===== src/rtl/mux_arb_pkg.sv =====
// Shared constants and state encoding for the round-robin 4-way channel arbiter.
package mux_arb_pkg;

  localparam int unsigned NUM_REQ          = 4;
  localparam int unsigned IDX_W            = 2;
  localparam int unsigned DEFAULT_MAX_HOLD = 8;

  typedef enum logic {
    IDLE = 1'b0,
    BUSY = 1'b1
  } arb_state_e;

endpackage


===== src/rtl/rr_pick4.sv =====
// Combinational round-robin pick: first requester after 'last', wrapping, with 'last' itself
// considered only after all the others.
module rr_pick4 import mux_arb_pkg::*; (
  input  logic [NUM_REQ-1:0] req,
  input  logic [IDX_W-1:0]   last,
  output logic               found,
  output logic [IDX_W-1:0]   idx
);

  logic [IDX_W-1:0] cand;

  always_comb begin
    found = 1'b0;
    idx   = last;
    cand  = last;
    // Offset NUM_REQ wraps back to 'last', giving it the lowest priority.
    for (int unsigned k = 1; k <= NUM_REQ; k++) begin
      cand = last + IDX_W'(k);
      if (!found && req[cand]) begin
        found = 1'b1;
        idx   = cand;
      end
    end
  end

endmodule


===== src/rtl/rr_mux4_arbiter.sv =====
// Round-robin arbiter sharing a 1-bit data channel among four requesters, with every
// tenure bounded to MAX_HOLD cycles.
module rr_mux4_arbiter import mux_arb_pkg::*; #(
  parameter int unsigned MAX_HOLD = DEFAULT_MAX_HOLD,
  parameter int unsigned HOLD_W   = 8
) (
  input  logic               i_Clk,
  input  logic               i_Rst_L,
  input  logic [NUM_REQ-1:0] i_Req,
  input  logic [NUM_REQ-1:0] i_Data,
  output logic [NUM_REQ-1:0] o_Grant,
  output logic               o_Sel1,
  output logic               o_Sel0,
  output logic               o_Valid,
  output logic               o_Data
);

  localparam logic [HOLD_W-1:0] HoldLast = HOLD_W'(MAX_HOLD - 1);

  arb_state_e         state_q, state_d;
  logic [IDX_W-1:0]   last_q, last_d;
  logic [HOLD_W-1:0]  cnt_q, cnt_d;
  logic [NUM_REQ-1:0] grant_q, grant_d;
  logic [IDX_W-1:0]   sel_q, sel_d;
  logic               valid_q, valid_d;

  logic               pick_found;
  logic [IDX_W-1:0]   pick_idx;
  logic               tenure_end;

  rr_pick4 u_pick (
    .req   (i_Req),
    .last  (last_q),
    .found (pick_found),
    .idx   (pick_idx)
  );

  // In BUSY the owner is always last_q.
  assign tenure_end = !i_Req[last_q] || (cnt_q == HoldLast);

  always_comb begin
    state_d = state_q;
    last_d  = last_q;
    cnt_d   = cnt_q;
    grant_d = grant_q;
    sel_d   = sel_q;
    valid_d = valid_q;
    unique case (state_q)
      IDLE: begin
        if (pick_found) begin
          state_d = BUSY;
          last_d  = pick_idx;
          cnt_d   = '0;
          grant_d = NUM_REQ'(1) << pick_idx;
          sel_d   = pick_idx;
          valid_d = 1'b1;
        end
      end
      BUSY: begin
        if (!tenure_end) begin
          cnt_d = cnt_q + HOLD_W'(1);
        end else if (pick_found) begin
          // A lone expiring owner is found last by the pick and re-granted here.
          last_d  = pick_idx;
          cnt_d   = '0;
          grant_d = NUM_REQ'(1) << pick_idx;
          sel_d   = pick_idx;
          valid_d = 1'b1;
        end else begin
          state_d = IDLE;
          cnt_d   = '0;
          grant_d = '0;
          sel_d   = '0;
          valid_d = 1'b0;
        end
      end
      default: begin
        state_d = IDLE;
        grant_d = '0;
        sel_d   = '0;
        valid_d = 1'b0;
      end
    endcase
  end

  always_ff @(posedge i_Clk or negedge i_Rst_L) begin
    if (!i_Rst_L) begin
      state_q <= IDLE;
      last_q  <= IDX_W'(NUM_REQ - 1);
      cnt_q   <= '0;
      grant_q <= '0;
      sel_q   <= '0;
      valid_q <= 1'b0;
    end else begin
      state_q <= state_d;
      last_q  <= last_d;
      cnt_q   <= cnt_d;
      grant_q <= grant_d;
      sel_q   <= sel_d;
      valid_q <= valid_d;
    end
  end

  assign o_Grant = grant_q;
  assign o_Sel1  = sel_q[1];
  assign o_Sel0  = sel_q[0];
  assign o_Valid = valid_q;
  assign o_Data  = valid_q & i_Data[sel_q];

endmodule


===== config.mk =====
export PLATFORM = asap7
export DESIGN_NAME = rr_mux4_arbiter
export DESIGN_NICKNAME = d
export VERILOG_FILES = /design/src/rtl/mux_arb_pkg.sv /design/src/rtl/rr_pick4.sv /design/src/rtl/rr_mux4_arbiter.sv
export SDC_FILE = /design/constraint.sdc
export NUM_CORES = 1
export LEC_CHECK = 0
export ABC_AREA = 0
export BUFFER_PORTS_ARGS = -buffer_cell BUFx3_ASAP7_75t_R
export CORE_ASPECT_RATIO = 1.4
export CORE_MARGIN = 0.75
export CORE_UTILIZATION = 30
export CORNER = TC
export CTS_CLUSTER_DIAMETER = 40
export DETAILED_ROUTE_END_ITERATION = 10
export PLACE_DENSITY = 0.56
export REMOVE_ABC_BUFFERS = 1
export SLEW_MARGIN = 30
export SYNTH_ARGS = -nofsm -noshare
export SYNTH_HDL_FRONTEND = slang
export SYNTH_SLANG_ARGS = --single-unit

===== constraint.sdc =====
# times in ps, capacitances in fF
create_clock -name i_Clk -period 310 [get_ports i_Clk]
set_input_delay 62 -clock i_Clk [delete_from_list [all_inputs] [get_ports i_Clk]]
set_output_delay 62 -clock i_Clk [all_outputs]
set_load 2 [all_outputs]

==> flow_summary.yaml, run 1 <==
final_layout:
  nets: 153
  num-fill-cells: 245
  final_cells: 202
  antenna_cells: 0
  syn2layout_area_growth_pct: 28.4
  drive_above_1_share_pct: 35.9
power_and_ir_drop:
  ir_worst_vdd_mv: 2.50
  power_mw: 0.320
  clkPwrFrac_pct: 13.7
  power.density_mw_per_mm2: 16500
  p_int_mw: 0.194
  comb_power_share_pct: 54.0
  net-switching-power_mw: 0.125
  p_leak_nw: 12.7
  netSwitchingFraction_pct: 39.2
  pwr-share-seq_pct: 32.3
routing:
  first_pass_iters: 2
  drt.antenna.violating_nets: 0
  wl_m3_um: 146
  vias: 1086
  drcViolationCount: 0
  routed.top_layer: "M5"
  via_per_inst: 5.38
  m4_length_um: 15
  drt_iter0_drc: 32
  finalWirelength_um: 273
  wl_m2_um: 102
  wl_per_cell_um: 1.35
yosys:
  synth_xor_area_share_pct: 1.06
  synth-compound-area-share_pct: 24.2
  synth_cell_types: 28
  synthAdderAreaFrac_pct: 0
  yosysWarnings: 1
  synth.ff_latch_count: 18
  synth_area_um2: 15.1
  synth_comb_area_leader: "compound AO/OA/AOI/OAI gates"
  ys_seq_area_share_pct: 45.2
  syn_inst: 103
  synth-simple-area-share_pct: 21.4
  avgSynthCellArea_um2: 0.147
clocking:
  clock_path_buffers: 2
  htreeDepth: 1
  cts_tree: "done"
  clk_latency_ps: 47
  postCtsSetupRepairBufs: 0
  cts_resized: 0
  clock-sinks: 18
  cts_hold_buf: 0
  cts_root_buf: "BUFx2"
  clk_pin_slew_worst_paths_ps: 35
  cts_buffers: 3
worst_setup_path:
  rr_endpoint: "o_Grant[2]$_DFFE_PN0P_"
  cp.required_ps: 248
  critPathArrivalTime_ps: 240
  crit_path_start_kind: "register"
  ff2ff_setup_slack_ps: 27
  critical_path_class: "reg2out"
  cp_max_fo: 3
  crit-reg2reg-launch: "last_q[0]$_DFFE_PN1P_"
  rr_worst_depth: 6
  critPathCaptureType: "output port"
sta:
  tns_ps: 0
  hold_violations: 0
  maxSlewViolCount: 0
  fin_crit_ps: 302
  relSlewSlack_pct: 77.0
  fmax_ghz: 3.32
  rsz0062_at_grt: "no"
  setup_violations: 0
  setup_slack_ps: 8.39
  worst_pin_slew_ps: 73.6
  hold_ws_ps: 10.9
  min_period_over_period_pct: 97.3
  skew_ps: 4.29
die:
  std_cell_rows: 30
  dieArea_um2: 74.1
  core_area_um2: 48.1
  die_h_um: 9.89
  initial_core_util_pct: 31.4
  die_x_um: 7.49
  io-pin-count: 18
hold_path:
  hp-class: "in2async"
place:
  placedCellCount: 198
  routabilityCongestion: 0.517
  dp_hpwl_um: 215
  pre_cts_ws_ps: 30.9
  portBuffers: 17
global_routing:
  grt_pass1_wl_um: 477
  grt-ovfl-total: 0
  grt_pass1_vias: 1061
  grt_usage_pct: 5.07
  grt_max_degree: 19
status:
  status: "finished clean"
run:
  max_cap_viol_count: 0
[worst max-delay path: stages, from the launching register on]
cell	delay, ps
DFFASRHQNx1	69
AND2x2	26
AO21x1	21
OR2x2	22
OA211x2	34
BUFx3	20
[cell type report]
type / instances / area [um2] / area share (%)
Sequential cell: 18 / 6.82 / 35.2
Tap cell: 60 / 1.75 / 9.03
Multi-Input combinational cell: 65 / 7.04 / 36.3
Inverter: 15 / 0.656 / 3.39
Timing Repair Buffer: 22 / 1.92 / 9.93
Tie cell: 18 / 0.787 / 4.06
Clock buffer: 4 / 0.394 / 2.03
[stage by stage]
stage	util, %	cell area, um2
floorplan	-	15.3
global placement	39.5	19.0
detailed placement	39.5	19.0
CTS	40.3	19.4
global route	40.3	19.4
finish	40.3	19.4
[how the worst max path moves through the flow]
stage | depth (start not counted) | start | to | slack [ps]
after global placement | 6 | last_q[0]$_DFFE_PN1P_ | o_Grant[1]$_DFFE_PN0P_ | 34
after floorplan | 5 | last_q[1]$_DFFE_PN1P_ | o_Grant[1]$_DFFE_PN0P_ | 16
final | 5 | sel_q[1]$_DFFE_PN0P_ | o_Data | 8
after global routing | 5 | sel_q[1]$_DFFE_PN0P_ | o_Data | 0.6
after detailed placement | 6 | last_q[0]$_DFFE_PN1P_ | o_Grant[2]$_DFFE_PN0P_ | 31
after CTS | 5 | sel_q[1]$_DFFE_PN0P_ | o_Data | 8
[registers in the layout (all words and copies together), names as in the netlist]
signal   count
o_Valid      1
state_q      1
last_q       2
o_Grant      4
sel_q        2
cnt_q        8
[cell families after synthesis]
group | after synthesis
buf+inv | 19
simple gates | 31
other cells | 1
compound gates | 33
xor+xnor | 1
flops | 18
[layer usage]
layer | up-vias | GRT usage [%]
M3 | 52 | 10.9
M7 | - | 0
M6 | 0 | 0
M4 | 10 | 0.944
M2 | 605 | 10.3
M1 | 419 | -
M5 | 0 | 2.46
[power by group through the flow]
| stage | clock network [mW] | logic [mW] | registers, mW |
|---|---|---|---|
| detailed placement | 0 | 0.173 | 0.105 |
| global route | 0.0464 | 0.183 | 0.105 |
| floorplan | 0 | 0.126 | 0.106 |
| finish | 0.0439 | 0.172 | 0.103 |
| CTS | 0.0446 | 0.174 | 0.103 |
| global placement | 0 | 0.172 | 0.105 |
[Yosys cell counts (all sizes together)]
cell        n  area (um2)
NOR3        1       0.160
OA21        4       0.408
NOR2        5       0.496
AO22        1       0.131
OR3         4       0.350
XOR2        1       0.160
OR5         1       0.117
OA211       6       0.700
AND4        1       0.117
OAI21       6       0.700
TIEHI       1      0.0437
OR4         2       0.204
AND3        5       0.685
NAND2       7       0.671
AND2        4       0.350
INV        15       0.656
AO32        6       0.744
DFFASRHQN  18        6.82
AO21        7       0.612
BUF         4       0.525
AOI21       3       0.350
OR2         1      0.0875
[cell usage in the layout, fill, tap and decap left out, types with 2 or more instances in the layout]
master       synthesis  final
OA21x2               4      4
OAI21x1              6      6
OR3x1                4      4
INVx1               15     15
AND2x2               4      4
NOR2x1               4      4
BUFx3                1     22
OA211x2              6      6
AO32x1               3      3
AND3x4               2      2
TIEHIx1              1     18
AO21x1               7      7
NAND2x1              6      6
AOI21x1              3      3
DFFASRHQNx1         18     18
BUFx2                0      3
AO32x2               3      3
AND3x1               2      2
OR4x1                2      2
No activity file was read; power rests on OpenSTA's default activity.
==> run 2: changes to the inputs <==
--- a/config.mk
+++ b/config.mk
@@ -9,13 +9,15 @@
 export BUFFER_PORTS_ARGS = -buffer_cell BUFx3_ASAP7_75t_R
 export CORE_ASPECT_RATIO = 1.4
 export CORE_MARGIN = 0.75
-export CORE_UTILIZATION = 30
+export CORE_UTILIZATION = 56
 export CORNER = TC
 export CTS_CLUSTER_DIAMETER = 40
 export DETAILED_ROUTE_END_ITERATION = 10
-export PLACE_DENSITY = 0.56
+export PLACE_DENSITY = 0.87
 export REMOVE_ABC_BUFFERS = 1
 export SLEW_MARGIN = 30
 export SYNTH_ARGS = -nofsm -noshare
 export SYNTH_HDL_FRONTEND = slang
+export SYNTH_HIERARCHICAL = 1
+export SYNTH_MINIMUM_KEEP_SIZE = 0
 export SYNTH_SLANG_ARGS = --single-unit
==> flow_summary.yaml, run 2 <==
status:
  status: "finished clean"
sta:
  maxSlewViolCount: 0
  fmax_ghz: 3.35
  rsz0062_at_grt: "no"
  worst_pin_slew_ps: 61.7
  hold_violations: 0
  tns_ps: 0
  setup_violations: 0
  skew_ps: 3.76
  min_period_over_period_pct: 96.2
  hold_ws_ps: 13.4
  relSlewSlack_pct: 80.7
  fin_crit_ps: 298
die:
  dieArea_um2: 44.8
  core_area_um2: 25.7
  die_x_um: 5.87
  io-pin-count: 18
  std_cell_rows: 22
  die_h_um: 7.62
  initial_core_util_pct: 58.5
place:
  portBuffers: 17
  routabilityCongestion: 0.534
  dp_hpwl_um: 191
  placedCellCount: 182
yosys:
  yosys.area.top_type: "DFFASRHQNx1"
  syn_inst: 106
  ys_seq_area_share_pct: 45.5
  synth_most_common_cell: "INVx1"
  avgSynthCellArea_um2: 0.142
  yosysTopAreaCellShare_pct: 45.5
  synth_area_um2: 15.0
  netlist_top_cells_count: "INVx1 (22), DFFASRHQNx1 (18), AO21x1 (11)"
  synth_cell_types: 28
  synth.ff_latch_count: 18
  async_flop_share_pct: 100
  yosys-top-cells-area: "DFFASRHQNx1 (45%), AO21x1 (6.4%), INVx1 (6.4%)"
  yosysWarnings: 33
  synthFlopType: "DFFASRHQNx1"
global_routing:
  grt_pass1_wl_um: 409
  grt-ovfl-total: 0
  grt_pass1_vias: 1042
  grt_usage_pct: 7.09
  grt_max_degree: 19
clocking:
  clk_latency_ps: 44
  cts_buffers: 3
  postCtsSetupRepairBufs: 0
  clock_path_buffers: 2
  htreeDepth: 1
  cts_tree: "done"
  clk_pin_slew_worst_paths_ps: 29
  clock-sinks: 18
  cts_hold_buf: 0
  cts_root_buf: "BUFx2"
  cts_resized: 0
routing:
  drt.antenna.violating_nets: 0
  via_per_inst: 5.69
  first_pass_iters: 2
  vias: 1053
  drt_iter0_drc: 17
  drcViolationCount: 0
  finalWirelength_um: 241
  wl_per_cell_um: 1.30
worst_setup_path:
  critPathCaptureType: "output port"
  ff2ff_setup_slack_ps: 38
  critPathArrivalTime_ps: 236
  cp.required_ps: 248
  crit_path_start_kind: "register"
  cp_max_fo: 3
  critical_path_class: "reg2out"
final_layout:
  top_register: "cnt_q"
  nets: 153
  final_cell_mix: "INVx1 (22), DFFASRHQNx1 (18), TIEHIx1 (18)"
  syn2layout_area_growth_pct: 23.4
  largest_register_ffs: 8
  final_cells: 185
  drive_above_1_share_pct: 31.9
  antenna_cells: 0
  final_common_cell: "INVx1"
power_and_ir_drop:
  power.density_mw_per_mm2: 16400
  p_leak_nw: 11.7
  ir_worst_vdd_mv: 7.43
run:
  max_cap_viol_count: 0
hold_path:
  hp-class: "in2async"
run 2: metal layers:
layer | global-route usage, % | share of wire, % | wire length [um]
M2 | 13.9 | 35 | 85
M3 | 16.1 | 56 | 136
M4 | 1.33 | 3.7 | 9
M5 | 2.92 | 4.1 | 10
M6 | 0 | 0 | 0
M7 | 0 | 0 | 0
run 2: stage by stage:
| stage | power, mW | setup slack, ps | utilization [%] | cell area (um2) |
|---|---|---|---|---|
| after floorplan | 0.237 | 49.5 | - | 15.5 |
| after global placement | 0.272 | 46.8 | 71.3 | 18.3 |
| after detailed placement | 0.276 | 41.2 | 71.3 | 18.3 |
| after CTS | 0.304 | 11.2 | 72.2 | 18.5 |
| after global routing | 0.318 | 5.25 | 72.2 | 18.5 |
| final | 0.304 | 11.8 | 72.2 | 18.5 |
run 2: worst paths after layout:
check                                       start  cells after the start                      to
max                          sel_q[1]$_DFFE_PN0P_                      5                  o_Data
min                                       i_Rst_L                      1    cnt_q[1]$_DFFE_PN0P_
max reg2reg                  cnt_q[0]$_DFFE_PN0P_                      5    cnt_q[7]$_DFFE_PN0P_
min reg2reg                o_Grant[1]$_DFFE_PN0P_                      2  o_Grant[1]$_DFFE_PN0P_
max in group asynchronous                 i_Rst_L                      1   last_q[0]$_DFFE_PN1P_
min in group i_Clk         o_Grant[1]$_DFFE_PN0P_                      2  o_Grant[1]$_DFFE_PN0P_
run 2: critical path, stage by stage (launching register included):
cell	delay [ps]
DFFASRHQNx1	68
AND2x2	27
AO21x1	21
OR2x2	21
OA211x2	34
BUFx3	21
run 2: kinds of logic (layout without fill, tap and decap cells):
| family | count (synthesis) | count (layout) | synth area share, % |
|---|---|---|---|
| xor gates and xnor gates | 2 | 2 | 2.14 |
| other | 1 | 18 | 0.292 |
| AOI/OAI and AO/OA | 31 | 31 | 23.5 |
| and+or+nand+nor | 29 | 29 | 20.3 |
| DFF | 18 | 18 | 45.5 |
| buffers and inverters | 25 | 43 | 8.26 |
run 2: cell type report:
cell class,instances,area (um2)
clock buffer,3,0.219
fill,134,7.14
inverter,23,1.02
multi-input combinational,62,6.90
sequential,18,6.82
tap,44,1.28
tie,18,0.787
timing repair buffer,17,1.49
run 2: report_power, final:
group          switching, mW  internal, mW  leakage [nW]  total, mW
combinational         0.0878        0.0843          8.62      0.172
clock                 0.0193        0.0101         0.205     0.0294
sequential            0.0173        0.0857          2.89      0.103
total                  0.124         0.180          11.7      0.304
==> run 3: changes to the inputs <==
--- a/config.mk
+++ b/config.mk
@@ -7,8 +7,7 @@
 export LEC_CHECK = 0
 export ABC_AREA = 0
 export BUFFER_PORTS_ARGS = -buffer_cell BUFx3_ASAP7_75t_R
-export CORE_ASPECT_RATIO = 1.4
-export CORE_MARGIN = 0.75
+export CORE_ASPECT_RATIO = 1.1
 export CORE_UTILIZATION = 56
 export CORNER = TC
 export CTS_CLUSTER_DIAMETER = 40
==> flow_summary.yaml, run 3 (same netlist as run 2, synthesis figures left out) <==
die:
  die_x_um: 6.94
  io-pin-count: 18
  dieArea_um2: 51.5
  initial_core_util_pct: 60.2
  std_cell_rows: 19
  core_area_um2: 24.9
  die_h_um: 7.43
final_layout:
  nets: 153
  top_register: "cnt_q"
  final_cells: 179
  largest_register_ffs: 8
  fin_area_um2: 18.3
  drive_above_1_share_pct: 31.9
  final_common_cell: "INVx1"
  antenna_cells: 0
  syn2layout_area_growth_pct: 22.3
  final_core_utilization_pct: 73.6
  final_cell_mix: "INVx1 (22), DFFASRHQNx1 (18), TIEHIx1 (18)"
worst_setup_path:
  critPathCaptureType: "output port"
  critical_path_class: "reg2out"
  crit-reg2reg-launch: "cnt_q[0]$_DFFE_PN0P_"
  crit_path_start_kind: "register"
  ff2ff_setup_slack_ps: 37
  critPathArrivalTime_ps: 237
  rr_endpoint: "cnt_q[7]$_DFFE_PN0P_"
  rr_worst_depth: 5
  cp_max_fo: 3
  cp.required_ps: 248
clocking:
  clock_path_buffers: 2
  htreeDepth: 1
  cts_buffers: 3
  cts_hold_buf: 0
  postCtsSetupRepairBufs: 0
  cts_resized: 0
  clk_pin_slew_worst_paths_ps: 29
  cts_tree: "done"
  clock-sinks: 18
  clk_latency_ps: 43
  cts_root_buf: "BUFx2"
sta:
  rsz0062_at_grt: "no"
  fin_crit_ps: 299
  tns_ps: 0
  relSlewSlack_pct: 81.1
  hold_ws_ps: 13.3
  min_period_over_period_pct: 96.4
  setup_slack_ps: 11.1
  worst_pin_slew_ps: 60.4
  maxSlewViolCount: 0
  setup_violations: 0
  skew_ps: 3.27
  fmax_ghz: 3.35
  hold_violations: 0
power_and_ir_drop:
  clkPwrFrac_pct: 9.7
  pwr-share-seq_pct: 33.5
  p_leak_nw: 11.7
  p_int_mw: 0.180
  power.density_mw_per_mm2: 16700
  power_mw: 0.307
  netSwitchingFraction_pct: 41.4
  ir_worst_vdd_mv: 6.69
  comb_power_share_pct: 56.7
  net-switching-power_mw: 0.127
hold_path:
  hp-class: "in2async"
global_routing:
  grt_util_m3_pct: 14.4
  grtUsagem4_pct: 2.29
  grtUsagem2_pct: 11.5
  grt_usage_pct: 6.47
  grt_pass1_wl_um: 441
  grt_pass1_vias: 1039
  grt-ovfl-total: 0
  grt_max_degree: 19
  grt-busiest-layer: "M3"
routing:
  finalWirelength_um: 268
  drcViolationCount: 0
  via_per_inst: 6.23
  drt.antenna.violating_nets: 0
  vias: 1116
  wl_per_cell_um: 1.50
  first_pass_iters: 3
  drt_iter0_drc: 13
place:
  place_area_um2: 18.1
  dp_hpwl_um: 208
  pre_cts_ws_ps: 41.5
  routabilityCongestion: 0.530
  portBuffers: 17
  placedCellCount: 176
run:
  max_cap_viol_count: 0
status:
  status: "finished clean"
## run 3: cell counts in the layout (fill, tap and decap cells not counted)
No cell type changed its count.
## run 3: worst max-delay path, cell delays in order, from the launching register on
cell and delay, ps:
DFFASRHQNx1 68, AND2x2 28, AO21x1 21, OR2x2 22
OA211x2 34, BUFx3 20
## run 3: how the worst max path moves through the flow
stage	from	endpoint	slack, ps	depth (start not counted)
2_1_floorplan	cnt_q[0]$_DFFE_PN0P_	cnt_q[7]$_DFFE_PN0P_	50	5
3_3_place_gp	cnt_q[0]$_DFFE_PN0P_	cnt_q[7]$_DFFE_PN0P_	46	5
3_5_place_dp	cnt_q[0]$_DFFE_PN0P_	cnt_q[7]$_DFFE_PN0P_	42	5
4_1_cts	sel_q[1]$_DFFE_PN0P_	o_Data	10	5
5_1_grt	sel_q[1]$_DFFE_PN0P_	o_Data	5	5
6_report	sel_q[1]$_DFFE_PN0P_	o_Data	11	5
## run 3: area by class of cell
class / instances / area [um2]
Timing Repair Buffer: 17 / 1.49
Fill cell: 146 / 6.59
Sequential cell: 18 / 6.82
Multi-Input combinational cell: 62 / 6.90
Inverter: 23 / 1.02
Clock buffer: 3 / 0.219
Tap cell: 38 / 1.11
Tie cell: 18 / 0.787
## run 3: power by group through the flow
stage	registers [mW]	logic [mW]	clock network, mW
2_1_floorplan	0.103	0.135	0
3_3_place_gp	0.104	0.169	0
3_5_place_dp	0.105	0.173	0
4_1_cts	0.103	0.173	0.0302
5_1_grt	0.104	0.182	0.0318
6_report	0.103	0.174	0.0299
## run 3: layer usage
metal  part of all wire, %  wire [um]  up-vias
M2                      29         79      612
M7                       0          0        -
M3                      54        146       72
M5                     6.0         16        2
M1                       -          -      414
M4                     9.3         25       16
M6                       0          0        0
